### config.mk
export PLATFORM = ihp-sg13g2
export DESIGN_NAME = sext_unpack_ctrl
export DESIGN_NICKNAME = d
export VERILOG_FILES = /design/src/rtl/sext_pkg.sv /design/src/rtl/sext_field.sv /design/src/rtl/sext_unpack_ctrl.sv
export SDC_FILE = /design/constraint.sdc
export NUM_CORES = 1
export LEC_CHECK = 0
export BUFFER_PORTS_ARGS = -buffer_cell sg13g2_buf_2
export CORE_ASPECT_RATIO = 0.7
export CORE_UTILIZATION = 60
export CTS_CLUSTER_SIZE = 4
export DETAILED_ROUTE_END_ITERATION = 7
export GPL_ROUTABILITY_DRIVEN = 0
export GPL_TIMING_DRIVEN = 0
export PLACE_DENSITY = 0.9
export SLEW_MARGIN = 20
export SYNTH_ARGS = -nofsm -noshare
export SYNTH_HDL_FRONTEND = slang
export SYNTH_SLANG_ARGS = --single-unit
export TNS_END_PERCENT = 10
### constraint.sdc
create_clock -name clk -period 1.8 [get_ports clk]
set_input_delay 0.18 -clock clk [delete_from_list [all_inputs] [get_ports clk]]
set_output_delay 0.18 -clock clk [all_outputs]
set_load 0.02 [all_outputs]
### src/rtl/sext_pkg.sv
// Shared types and helpers for the sign-extension unpack sequencer.
package sext_pkg;

  typedef enum logic [1:0] {
    SEXT_W4,
    SEXT_W8,
    SEXT_W16,
    SEXT_WRSV
  } sext_mode_e;

  typedef enum logic {
    ST_IDLE,
    ST_UNPACK
  } sext_state_e;

  function automatic int unsigned fields_per_word(
    input sext_mode_e  mode,
    input int unsigned in_w
  );
    int unsigned n;
    unique case (1'b1)
      mode == SEXT_W4: n = in_w / 4;
      mode == SEXT_W8: n = in_w / 8;
      default:         n = in_w / 16;
    endcase
    return n;
  endfunction

endpackage

### src/rtl/sext_field.sv
// Extracts the field at idx from a packed word and extends it.
// Reserved mode decodes as 16-bit fields.
module sext_field
  import sext_pkg::*;
#(
  parameter int InWordWidth = 32,
  parameter int OutputWidth = 16,
  parameter int IdxWidth    = 3
) (
  input  logic [InWordWidth-1:0] word,
  input  sext_mode_e             mode,
  input  logic [IdxWidth-1:0]    idx,
  input  logic                   zext,
  output logic [OutputWidth-1:0] data
);

  logic [InWordWidth-1:0] sh4;
  logic [InWordWidth-1:0] sh8;
  logic [InWordWidth-1:0] sh16;
  logic [3:0]             f4;
  logic [7:0]             f8;
  logic [15:0]            f16;

  assign sh4  = word >> {idx, 2'b00};
  assign sh8  = word >> {idx, 3'b000};
  assign sh16 = word >> {idx, 4'b0000};
  assign f4   = sh4[3:0];
  assign f8   = sh8[7:0];
  assign f16  = sh16[15:0];

  always_comb begin
    data = '0;
    unique case (1'b1)
      mode == SEXT_W4:
        if (zext) data = OutputWidth'(f4);
        else      data = OutputWidth'($signed(f4));
      mode == SEXT_W8:
        if (zext) data = OutputWidth'(f8);
        else      data = OutputWidth'($signed(f8));
      default:
        if (zext) data = OutputWidth'(f16);
        else      data = OutputWidth'($signed(f16));
    endcase
  end

endmodule

### src/rtl/sext_unpack_ctrl.sv
// Unpacks 4/8/16-bit signed fields from packed words, one per cycle.
// Define SEXT_ZERO_EXT_EN to add the cfg_unsigned zero-extension input.
module sext_unpack_ctrl
  import sext_pkg::*;
#(
  parameter int InWordWidth = 32,
  parameter int OutputWidth = 16
) (
  input  logic                   clk,
  input  logic                   rst,
  input  logic [1:0]             cfg_mode,
`ifdef SEXT_ZERO_EXT_EN
  input  logic                   cfg_unsigned,
`endif
  input  logic                   in_valid,
  output logic                   in_ready,
  input  logic [InWordWidth-1:0] in_data,
  output logic                   out_valid,
  input  logic                   out_ready,
  output logic [OutputWidth-1:0] out_data,
  output logic                   out_last,
  output logic                   busy
);

  localparam int MaxFields = InWordWidth / 4;
  localparam int IdxWidth  = $clog2(MaxFields);

  sext_state_e            state;
  sext_mode_e             mode_q;
  logic [IdxWidth-1:0]    idx;
  logic [IdxWidth-1:0]    last_idx;
  logic [InWordWidth-1:0] word_q;
  logic                   zext_q;
  logic                   zext_in;
  logic                   accept;

`ifdef SEXT_ZERO_EXT_EN
  assign zext_in = cfg_unsigned;
`else
  assign zext_in = 1'b0;
`endif

  assign last_idx  = IdxWidth'(fields_per_word(mode_q, InWordWidth) - 32'd1);
  assign out_valid = (state == ST_UNPACK);
  assign busy      = out_valid;
  assign out_last  = out_valid && (idx == last_idx);
  // Refill in the same cycle the final field leaves, so words chain without a bubble.
  assign in_ready  = (state == ST_IDLE) || (out_last && out_ready);
  assign accept    = in_valid && in_ready;

  always_ff @(posedge clk) begin
    if (rst) begin
      state  <= ST_IDLE;
      idx    <= '0;
      word_q <= '0;
      mode_q <= SEXT_W4;
      zext_q <= 1'b0;
    end else if (accept) begin
      state  <= ST_UNPACK;
      idx    <= '0;
      word_q <= in_data;
      mode_q <= sext_mode_e'(cfg_mode);
      zext_q <= zext_in;
    end else if (out_valid && out_ready) begin
      if (out_last) begin
        state <= ST_IDLE;
        idx   <= '0;
      end else begin
        idx <= idx + 1'b1;
      end
    end
  end

  sext_field #(
    .InWordWidth(InWordWidth),
    .OutputWidth(OutputWidth),
    .IdxWidth   (IdxWidth)
  ) u_field (
    .word(word_q),
    .mode(mode_q),
    .idx (idx),
    .zext(zext_q),
    .data(out_data)
  );

endmodule

==> metrics.md, run 1 <==
| Metric | Value |
|---|---|
| Crit share post-route | 94.4% |
| Inserted Diodes | 0 |
| Crit end category | flop |
| Grt total ovfl | 0 |
| Peak supply drop | 4830 µV |
| Setup violators final | 0 |
| Status | finished clean |
| Final HPWL DP | 9.52 mm |
| Die area | 0.0165 mm² |
| Post-Syn Area | 0.00520 mm² |
| First-pass GRT wire length | 18.0 mm |
| Worst hold path type | input pin to flop |
| Initial Util | 62.0% |
| Worst-Skew Late Latency | 240 ps |
| GRT Total Usage | 10.1% |
| Post-CTS setup buffers | 0 |
| Final net count | 472 |
| Non-filler cells, final | 434 |
| Flop-to-flop setup slack | 100 ps |
| Core Box Area | 0.00838 mm² |
| Syn Area/Cell | 16.9 µm² |
| Die X | 146 µm |
| Initial antenna violation count | 0 |
| P&R area growth vs syn | 21.9% |
| Sink Count | 38 |
| Post-DR wirelength/cell | 27.1 µm |
| Setup_tns | 0 ps |
| Worst R2R Path Depth | 9 |
| Unique cell type count in the Yosys netlist | 26 |
| Max Freq | 589 MHz |
| DP Cell Count | 423 |
| RSZ-0062 raised after global routing | false |
| Worst setup path class | flop to flop |
| Total power | 0.00200 W |
| Minimum clock period | 1700 ps |
| Commonest cells post-synth | nor2b_1 (66), mux2_1 (61), dfrbpq_1 (38), nand2_1 (26), buf_1 (16) |
| Worst hold path endpoint | idx[2]$_SDFFE_PP0P_ |
| Via density | 5.99 |
| Fill cells | 372 |
| Vias in the first global route | 2625 |
| Worst Path Max Fanout | 8 |
| CP required | 1920 ps |
| Routed Antenna Nets | 0 |
| Port-buffer cells | 56 |
| Endpoints failing hold | 0 |
| Synth top area share | 35.8% |
| Slew HR | 89.8% |
| Register area | 0.00186 mm² |
| Largest cells by area after synthesis | dfrbpq_1 (36%), mux2_1 (21%), nor2b_1 (12%) |
| Num CTS Buffers | 9 |
| CTS Hold Buffers Added | 0 |
| DRT iter0 DRCs | 264 |
| Drt pass-1 iters | 5 |
| R2r startpoint | idx[2]$_SDFFE_PP0P_ |
| Site Rows | 20 |
| Slew @ Worst Pin | 256 ps |
| # Taps | 0 |
| CP Launch Type | flop |
| Layout cell share with drive strength beyond 1 | 21.4% |
| Hold path start | in_valid |
| Clk buf depth | 2 |
| Clk pin slew, worst setup/hold paths | 40 ps |
| CTS HTree Levels | 3 |
| Largest net degree at the start of global routing | 9 |
| Clock root buffer | buf_4 |
| Vias | 2599 |
| Count leader, synth | nor2b_1 |
| Hold-critical path depth | 2 |
| Register bit count reported by yosys | 38 |
| Max-fanout violation count | 0 |
| Multi-input logic area | 0.00289 mm² |
| Reg-to-reg critical path endpoint | word_q[27]$_SDFFE_PP0P_ |
| Power per Cell Area | 316 mW/mm² |
| Max Slew Vio Count | 0 |
| Synth Flop Type | dfrbpq_1 |
| Register area share after synthesis | 35.8% |
| Syn Inst Count | 307 |
| IO Pins | 58 |
| LEAKAGE | 172 nW |
| DIE HEIGHT | 113 µm |
| CTS tree | built |
| Detailed Route WL | 11.8 mm |
| Synthesis Warnings | 1 |
| Largest area contributor in the netlist | dfrbpq_1 |
| DRC | 0 |
| WP data arrival | 1820 ps |
| Clock skew | 6.57 ps |
| Maxcap violations | 0 |
registers in the layout, summed over array words and instances (netlist names):
register and flops:
idx 3, word_q 32, busy 1, mode_q 2
worst max-delay path: stages (launching register included):
cell and delay, ps:
dfrbpq_1 230, buf_16 100, buf_2 120, nor2_2 150
a22oi_1 170, a221oi_1 230, buf_8 160, buf_16 80
buf_2 150, mux2_1 190
worst max path at each step:
stage / startpoint / to / slack [ps] / cells past startpoint
after floorplan: busy$_SDFFE_PP0P_ / mode_q[0]$_SDFFE_PP0P_ / 580 / 5
after global placement: idx[1]$_SDFFE_PP0P_ / out_data[1] / 420 / 7
after detailed placement: idx[2]$_SDFFE_PP0P_ / word_q[3]$_SDFFE_PP0P_ / -70 / 9
after CTS: idx[2]$_SDFFE_PP0P_ / word_q[3]$_SDFFE_PP0P_ / 10 / 9
after global routing: mode_q[0]$_SDFFE_PP0P_ / out_data[2] / 0.009 / 9
final: idx[2]$_SDFFE_PP0P_ / word_q[27]$_SDFFE_PP0P_ / 100 / 9
metal layers:
metal	part of all wire [%]	wire length [µm]	track usage (%)	vias up
Metal3	43	5100	15.6	139
Metal2	49	5730	25.5	1135
Metal5	1.0	120	0	-
Metal1	-	-	-	1308
Metal4	7.0	819	0.815	17
metrics by stage:
stage	area [µm²]	hold slack [ps]	utilization, %	setup slack (ps)
global route	6330	102	75.5	0.00910
CTS	6300	110	75.1	10.3
floorplan	5460	271	-	578
finish	6330	118	75.5	101
global placement	5970	358	71.3	422
detailed placement	6140	364	73.2	-70.5
layout make-up:
cell class | instances | area share [%]
clock inverters | 2 | 0.172
inverters | 8 | 0.688
tie cells | 38 | 4.36
flip-flops and latches | 38 | 29.4
clock buffers | 9 | 2.06
repair buffers | 79 | 11.3
plain buffers | 26 | 6.30
multi-input cells | 234 | 45.7
cell usage in the layout (no fill, tap or decap):
cell type	synthesis	final
a21o_1	4	4
a21oi_1	12	12
a221oi_1	6	6
a22oi_1	10	10
and2_1	7	7
and3_1	2	2
buf_1	16	25
buf_16	4	4
buf_2	3	69
buf_4	0	13
buf_8	3	3
dfrbpq_1	38	38
inv_1	8	10
mux2_1	61	61
mux4_1	6	6
nand2_1	26	26
nand2b_1	1	1
nand3_1	8	8
nand3b_1	1	1
nor2_1	7	7
nor2_2	3	3
nor2b_1	66	65
nor2b_2	0	1
nor3_1	4	4
o21ai_1	7	7
or4_1	1	1
tiehi	1	38
xor2_1	2	2
cells by family (layout without fill, tap and decap cells):
| family | Yosys count | after routing | synth area share (%) |
|---|---|---|---|
| buf+inv | 34 | 124 | 8.45 |
| mux | 67 | 67 | 25.7 |
| xor+xnor | 2 | 2 | 0.559 |
| simple gates | 126 | 126 | 21.3 |
| flops | 38 | 38 | 35.8 |
| other cells | 1 | 38 | 0.140 |
| compound gates | 39 | 39 | 8.06 |
where the power goes:
part           total [W]  switching, W  internal, W
clock           0.000390      0.000203     0.000186
combinational   0.000382      0.000170     0.000211
sequential       0.00123     0.0000333      0.00120
timing repair:
item,in CTS,in global routing
setup endpoints to repair,35,37
pin swaps,0,3
gates cloned,0,0
resized for setup,8,11
(Power assumes the default switching activity.)
==> inputs of run 2 (changes only) <==
--- a/config.mk
+++ b/config.mk
@@ -6,12 +6,13 @@
 export NUM_CORES = 1
 export LEC_CHECK = 0
-export BUFFER_PORTS_ARGS = -buffer_cell sg13g2_buf_2
 export CORE_ASPECT_RATIO = 0.7
+export CORE_MARGIN = 25
 export CORE_UTILIZATION = 60
 export CTS_CLUSTER_SIZE = 4
 export DETAILED_ROUTE_END_ITERATION = 7
+export DONT_BUFFER_PORTS = 1
 export GPL_ROUTABILITY_DRIVEN = 0
 export GPL_TIMING_DRIVEN = 0
-export PLACE_DENSITY = 0.9
+export PLACE_DENSITY = 0.82
 export SLEW_MARGIN = 20
 export SYNTH_ARGS = -nofsm -noshare
==> constraint.sdc (replaced) <==
create_clock -name clk -period 1.8 [get_ports clk]
set_input_delay 0.09 -clock clk [delete_from_list [all_inputs] [get_ports clk]]
set_output_delay 0.09 -clock clk [all_outputs]
set_load 0.02 [all_outputs]
==> run 2 against run 1 <==
Net effect: clock power decreased by 3%; total power decreased by 2.8%; sequential share of layout area increased by 2.4 points; die area increased by 25%; fmax increased by 0.27%; critical path type unchanged; largest cell class unchanged.
==> metrics.md, run 2 (synthesized netlist as in run 1, its figures left out) <==
| Metric | Value |
|---|---|
| Status | finished clean |
| Clk buf depth | 2 |
| Final net count | 419 |
| Initial Util | 62.3% |
| Clock root buffer | buf_4 |
| Site Rows | 20 |
| Port-buffer cells | 0 |
| Commonest non-fill, non-tap cell in the layout | nor2b_1 |
| WP data arrival | 1810 ps |
| Max Slew Vio Count | 0 |
| DRT Metal2 WL | 5.71 mm |
| P&R area growth vs syn | 12.5% |
| Die X | 161 µm |
| Post-DR wirelength/cell | 30.7 µm |
| Non-filler cells, final | 381 |
| Metal3 Wirelength | 5.23 mm |
| Num CTS Buffers | 9 |
| Grt total ovfl | 0 |
| Die area | 0.0206 mm² |
| Setup violators final | 0 |
| Slew HR | 88.0% |
| CP max stage cell | dfrbpq_1 |
| Largest net degree at the start of global routing | 9 |
| Most frequent cells in the layout | nor2b_1 (66), mux2_1 (61), dfrbpq_1 (38), tiehi (38), buf_1 (34) |
| Max Freq | 590 MHz |
| Minimum clock period | 1690 ps |
| LEAKAGE | 190 nW |
| Biggest regs | word_q x32, idx x3, mode_q x2 |
| Initial antenna violation count | 0 |
| WL Metal4 | 653 µm |
| Reg with most FFs | word_q |
| RSZ-0062 raised after global routing | true |
| Worst Path Max Fanout | 8 |
| Layout cell share with drive strength beyond 1 | 9.71% |
| DRC | 0 |
| Clk pin slew, worst setup/hold paths | 40 ps |
| Slew @ Worst Pin | 301 ps |
| # Taps | 0 |
| DP Cell Count | 367 |
| DRT iter0 DRCs | 130 |
| Crit end category | flop |
| Crit share post-route | 94.1% |
| CTS tree | built |
| Final HPWL DP | 9.55 mm |
| Most numerous cell on the critical path | buf_16 |
| GRT Total Usage | 7.88% |
| Vias in the first global route | 2452 |
| Worst-Skew Late Latency | 230 ps |
| Peak supply drop | 4280 µV |
| Clock skew | 7.26 ps |
| CP Launch Type | flop |
| Inserted Diodes | 0 |
| Hold slack final | 20.3 ps |
| Crit path buffers/inverters | 5 |
| Core Box Area | 0.00835 mm² |
| Detailed Route WL | 11.7 mm |
| Drt pass-1 iters | 4 |
| Top delay family on crit path | buffers and inverters |
| IO Pins | 58 |
| CP required | 1910 ps |
| Fill cells | 398 |
| Routed Antenna Nets | 0 |
| Worst hold path type | input pin to flop |
| CTS HTree Levels | 3 |
| DIE HEIGHT | 128 µm |
| Vias | 2375 |
| Maxcap violations | 0 |
| Power per Cell Area | 333 mW/mm² |
| Endpoints failing hold | 0 |
| Max-fanout violation count | 0 |
| Sink Count | 38 |
| Max FFs per register | 32 |
| Via density | 6.23 |
| Worst setup path class | flop to flop |
| Crit-path cells | buf_16 > buf_1 > and2_1 > a21oi_1 > a221oi_1 > buf_8 > buf_16 > buf_2 > mux2_1 |
| First-pass GRT wire length | 17.5 mm |
| Crit-path max cell delay | 230 ps |
## run 2: cell types whose count changed in the layout (fill, tap and decap cells not counted), sizes merged
cell,previous run,this run
buf,114,60
dlygate4sd3,0,1
## run 2: routing by layer
layer | share of wire [%] | vias to the layer above | GRT usage [%]
Metal5 | 0.69 | - | 0
Metal4 | 5.6 | 8 | 0.0452
Metal3 | 45 | 111 | 12.9
Metal2 | 49 | 1044 | 19.4
Metal1 | - | 1212 | -
## run 2: power breakdown
part	switching, W	internal (W)
clock network	0.000193	0.000186
registers	0.0000328	0.00120
logic	0.000161	0.000175
## run 2: final timing paths
kind	startpoint	endpoint	slack (ps)	cells past startpoint
hold / removal	in_valid	busy$_SDFFE_PP0P_	20	2
setup / recovery	idx[2]$_SDFFE_PP0P_	word_q[1]$_SDFFE_PP0P_	110	9
hold reg to reg	word_q[0]$_SDFFE_PP0P_	word_q[0]$_SDFFE_PP0P_	410	3
setup reg to reg	idx[2]$_SDFFE_PP0P_	word_q[1]$_SDFFE_PP0P_	110	9
## run 2: layout make-up
cell class	count	area, µm²	area share (%)
Tie cell	38	276	4.72
Multi-Input combinational cell	234	2920	49.9
Clock buffer	9	131	2.23
Clock inverter	2	10.9	0.186
Sequential cell	38	1860	31.8
Inverter	8	43.5	0.745
Buffer	26	396	6.77
Timing Repair Buffer	26	210	3.60
## run 2: worst reg2reg max path, stage by stage, from the launching register on
cell and delay (ps):
dfrbpq_1 230, buf_16 100, buf_1 190, and2_1 150, a21oi_1 80, a221oi_1 230, buf_8 170, buf_16 90
buf_2 160, mux2_1 200
## run 2: timing repair
| action | 4_1_cts | 5_1_grt |
|---|---|---|
| hold endpoints to repair | 2 | 0 |
| resized for setup | 2 | 13 |
| hold buffers | 1 | 0 |
| pin swaps | 2 | 0 |
| setup endpoints to repair | 24 | 31 |
| setup buffers | 2 | 0 |
## run 2: per-stage QoR
step	instance area (µm²)	TNS [ps]	power, W	utilization, %	setup slack (ps)
2_1_floorplan	5460	0	0.00150	-	578
3_3_place_gp	5460	0	0.00155	65.5	381
3_5_place_dp	5630	-1600	0.00157	67.5	-106
4_1_cts	5810	0	0.00195	69.6	13.9
5_1_grt	5850	-7.99	0.00202	70.0	-7.32
6_report	5850	0	0.00195	70.0	105
==> inputs of run 3 (changes only) <==
==> constraint.sdc (replaced) <==
create_clock -name clk -period 1.8 [get_ports clk]
set_input_delay 0.27 -clock clk [delete_from_list [all_inputs] [get_ports clk]]
set_output_delay 0.27 -clock clk [all_outputs]
set_load 0.02 [all_outputs]
==> run 3 against run 2 <==
Net effect: cell count is 0.26% higher; count of clock-buffer cells in the layout stayed put; critical path depth is 1 lower; sequential share of layout area is 0.24 points lower; critical path type is now flop to primary output; largest cell class unchanged; register-to-register slack better by 60 ps.
==> metrics.md, run 3 (synthesized netlist as in run 1, its figures left out) <==
| Metric | Value |
|---|---|
| Status | finished clean |
| Max Slew Vio Count | 0 |
| Initial Util | 62.3% |
| Post-layout util | 70.6% |
| Power per Cell Area | 332 mW/mm² |
| IO Pins | 58 |
| Fill cells | 399 |
| Setup violators final | 0 |
| # Taps | 0 |
| Crit end category | primary output |
| Endpoints failing hold | 0 |
| CTS tree | built |
| LEAKAGE | 188 nW |
| Num CTS Buffers | 9 |
| Biggest regs | word_q x32, idx x3, mode_q x2 |
| Drt pass-1 iters | 4 |
| Register share of total power | 63.1% |
| DRT iter0 DRCs | 137 |
| CP required | 1530 ps |
| Grt total ovfl | 0 |
| Clock Power Share | 19.4% |
| Final net count | 420 |
| Non-filler cells, final | 382 |
| Worst hold path type | input pin to flop |
| Post-place setup slack | -106 ps |
| Post-DR wirelength/cell | 30.7 µm |
| Minimum clock period | 1720 ps |
| Hold slack final | 132 ps |
| Via density | 6.19 |
| Routed Antenna Nets | 0 |
| DRC | 0 |
| Detailed Route WL | 11.7 mm |
| P&R area growth vs syn | 13.3% |
| GRT Total Usage | 7.82% |
| Layout cell share with drive strength beyond 1 | 12.6% |
| CTS Hold Buffers Added | 0 |
| Vias | 2363 |
| Worst setup path class | flop to primary output |
| Commonest non-fill, non-tap cell in the layout | nor2b_1 |
| First-pass GRT wire length | 17.4 mm |
| Logic pwr share | 17.5% |
| Slew @ Worst Pin | 301 ps |
| Most frequent cells in the layout | nor2b_1 (66), mux2_1 (61), dfrbpq_1 (38), tiehi (38), buf_1 (30) |
| Max FFs per register | 32 |
| Max-fanout violation count | 0 |
| Reg with most FFs | word_q |
| Vias in the first global route | 2429 |
| Largest net degree at the start of global routing | 9 |
| Worst Path Max Fanout | 8 |
| Maxcap violations | 0 |
| Port-buffer cells | 0 |
| Max Freq | 583 MHz |
| Die area | 0.0206 mm² |
| Clk pin slew, worst setup/hold paths | 40 ps |
| CP Launch Type | flop |
| Slew HR | 88.0% |
| Die X | 161 µm |
| DP Cell Count | 367 |
| WP data arrival | 1450 ps |
| Post-route setup slack | 84.5 ps |
| Worst-Skew Late Latency | 230 ps |
| DIE HEIGHT | 128 µm |
| CTS HTree Levels | 3 |
| Power Internal | 0.00157 W |
| Clk buf depth | 2 |
| Site Rows | 20 |
| Switching Fraction | 19.9% |
| Crit share post-route | 95.3% |
| Clock root buffer | buf_4 |
| Sink Count | 38 |
| Inserted Diodes | 0 |
| Psw | 0.000388 W |
| Core Box Area | 0.00835 mm² |
| Peak supply drop | 4350 µV |
| Initial antenna violation count | 0 |
| Final HPWL DP | 9.55 mm |
| Clock skew | 6.97 ps |
| RSZ-0062 raised after global routing | false |
-- run 3: area by class of cell --
type	instances	area, µm²	area share (%)
clock buffer	9	131	2.22
multi-input combinational	234	2930	49.8
timing repair buffer	27	238	4.04
tie	38	276	4.68
sequential	38	1860	31.6
buffer	26	397	6.75
inverter	8	43.5	0.739
clock inverter	2	10.9	0.185
-- run 3: power groups by stage --
| stage | sequential (W) | clock [W] | combinational [W] |
|---|---|---|---|
| 2_1_floorplan | 0.00123 | 0 | 0.000264 |
| 3_3_place_gp | 0.00124 | 0 | 0.000304 |
| 3_5_place_dp | 0.00125 | 0 | 0.000325 |
| 4_1_cts | 0.00123 | 0.000389 | 0.000331 |
| 5_1_grt | 0.00124 | 0.000427 | 0.000367 |
| 6_report | 0.00123 | 0.000379 | 0.000342 |
-- run 3: stage by stage --
stage | cell area (µm²) | TNS, ps | power [W]
after CTS | 5820 | 0 | 0.00195
final | 5890 | 0 | 0.00195
after detailed placement | 5630 | -1600 | 0.00157
after floorplan | 5460 | 0 | 0.00150
after global placement | 5460 | 0 | 0.00155
after global routing | 5890 | 0 | 0.00203
-- run 3: layer usage --
metal,GRT usage (%),vias up,wire length (µm)
Metal4,0,0,584
Metal2,19.3,1061,5740
Metal5,0,-,0
Metal3,12.8,89,5390
Metal1,-,1213,-
-- run 3: repair_timing --
action,in CTS,in global routing
pin swaps,0,3
setup buffers,0,4
endpoints found under the setup margin,39,39
resized for setup,17,12
-- run 3: worst paths after layout --
| check | from | to | slack, ps | cells after the start |
|---|---|---|---|---|
| setup / recovery | mode_q[0]$_SDFFE_PP0P_ | out_data[1] | 80 | 8 |
| hold / removal | in_valid | idx[2]$_SDFFE_PP0P_ | 130 | 1 |
| setup reg to reg | mode_q[0]$_SDFFE_PP0P_ | word_q[30]$_SDFFE_PP0P_ | 170 | 9 |
| hold reg to reg | word_q[0]$_SDFFE_PP0P_ | word_q[0]$_SDFFE_PP0P_ | 410 | 3 |
-- run 3: worst max-delay path: stages, from the launching register on --
cell and delay [ps]:
dfrbpq_1 190, buf_8 80, buf_2 140, buf_2 130, buf_4 130, mux2_1 170, a22oi_1 90, a22oi_1 100
a21o_2 180
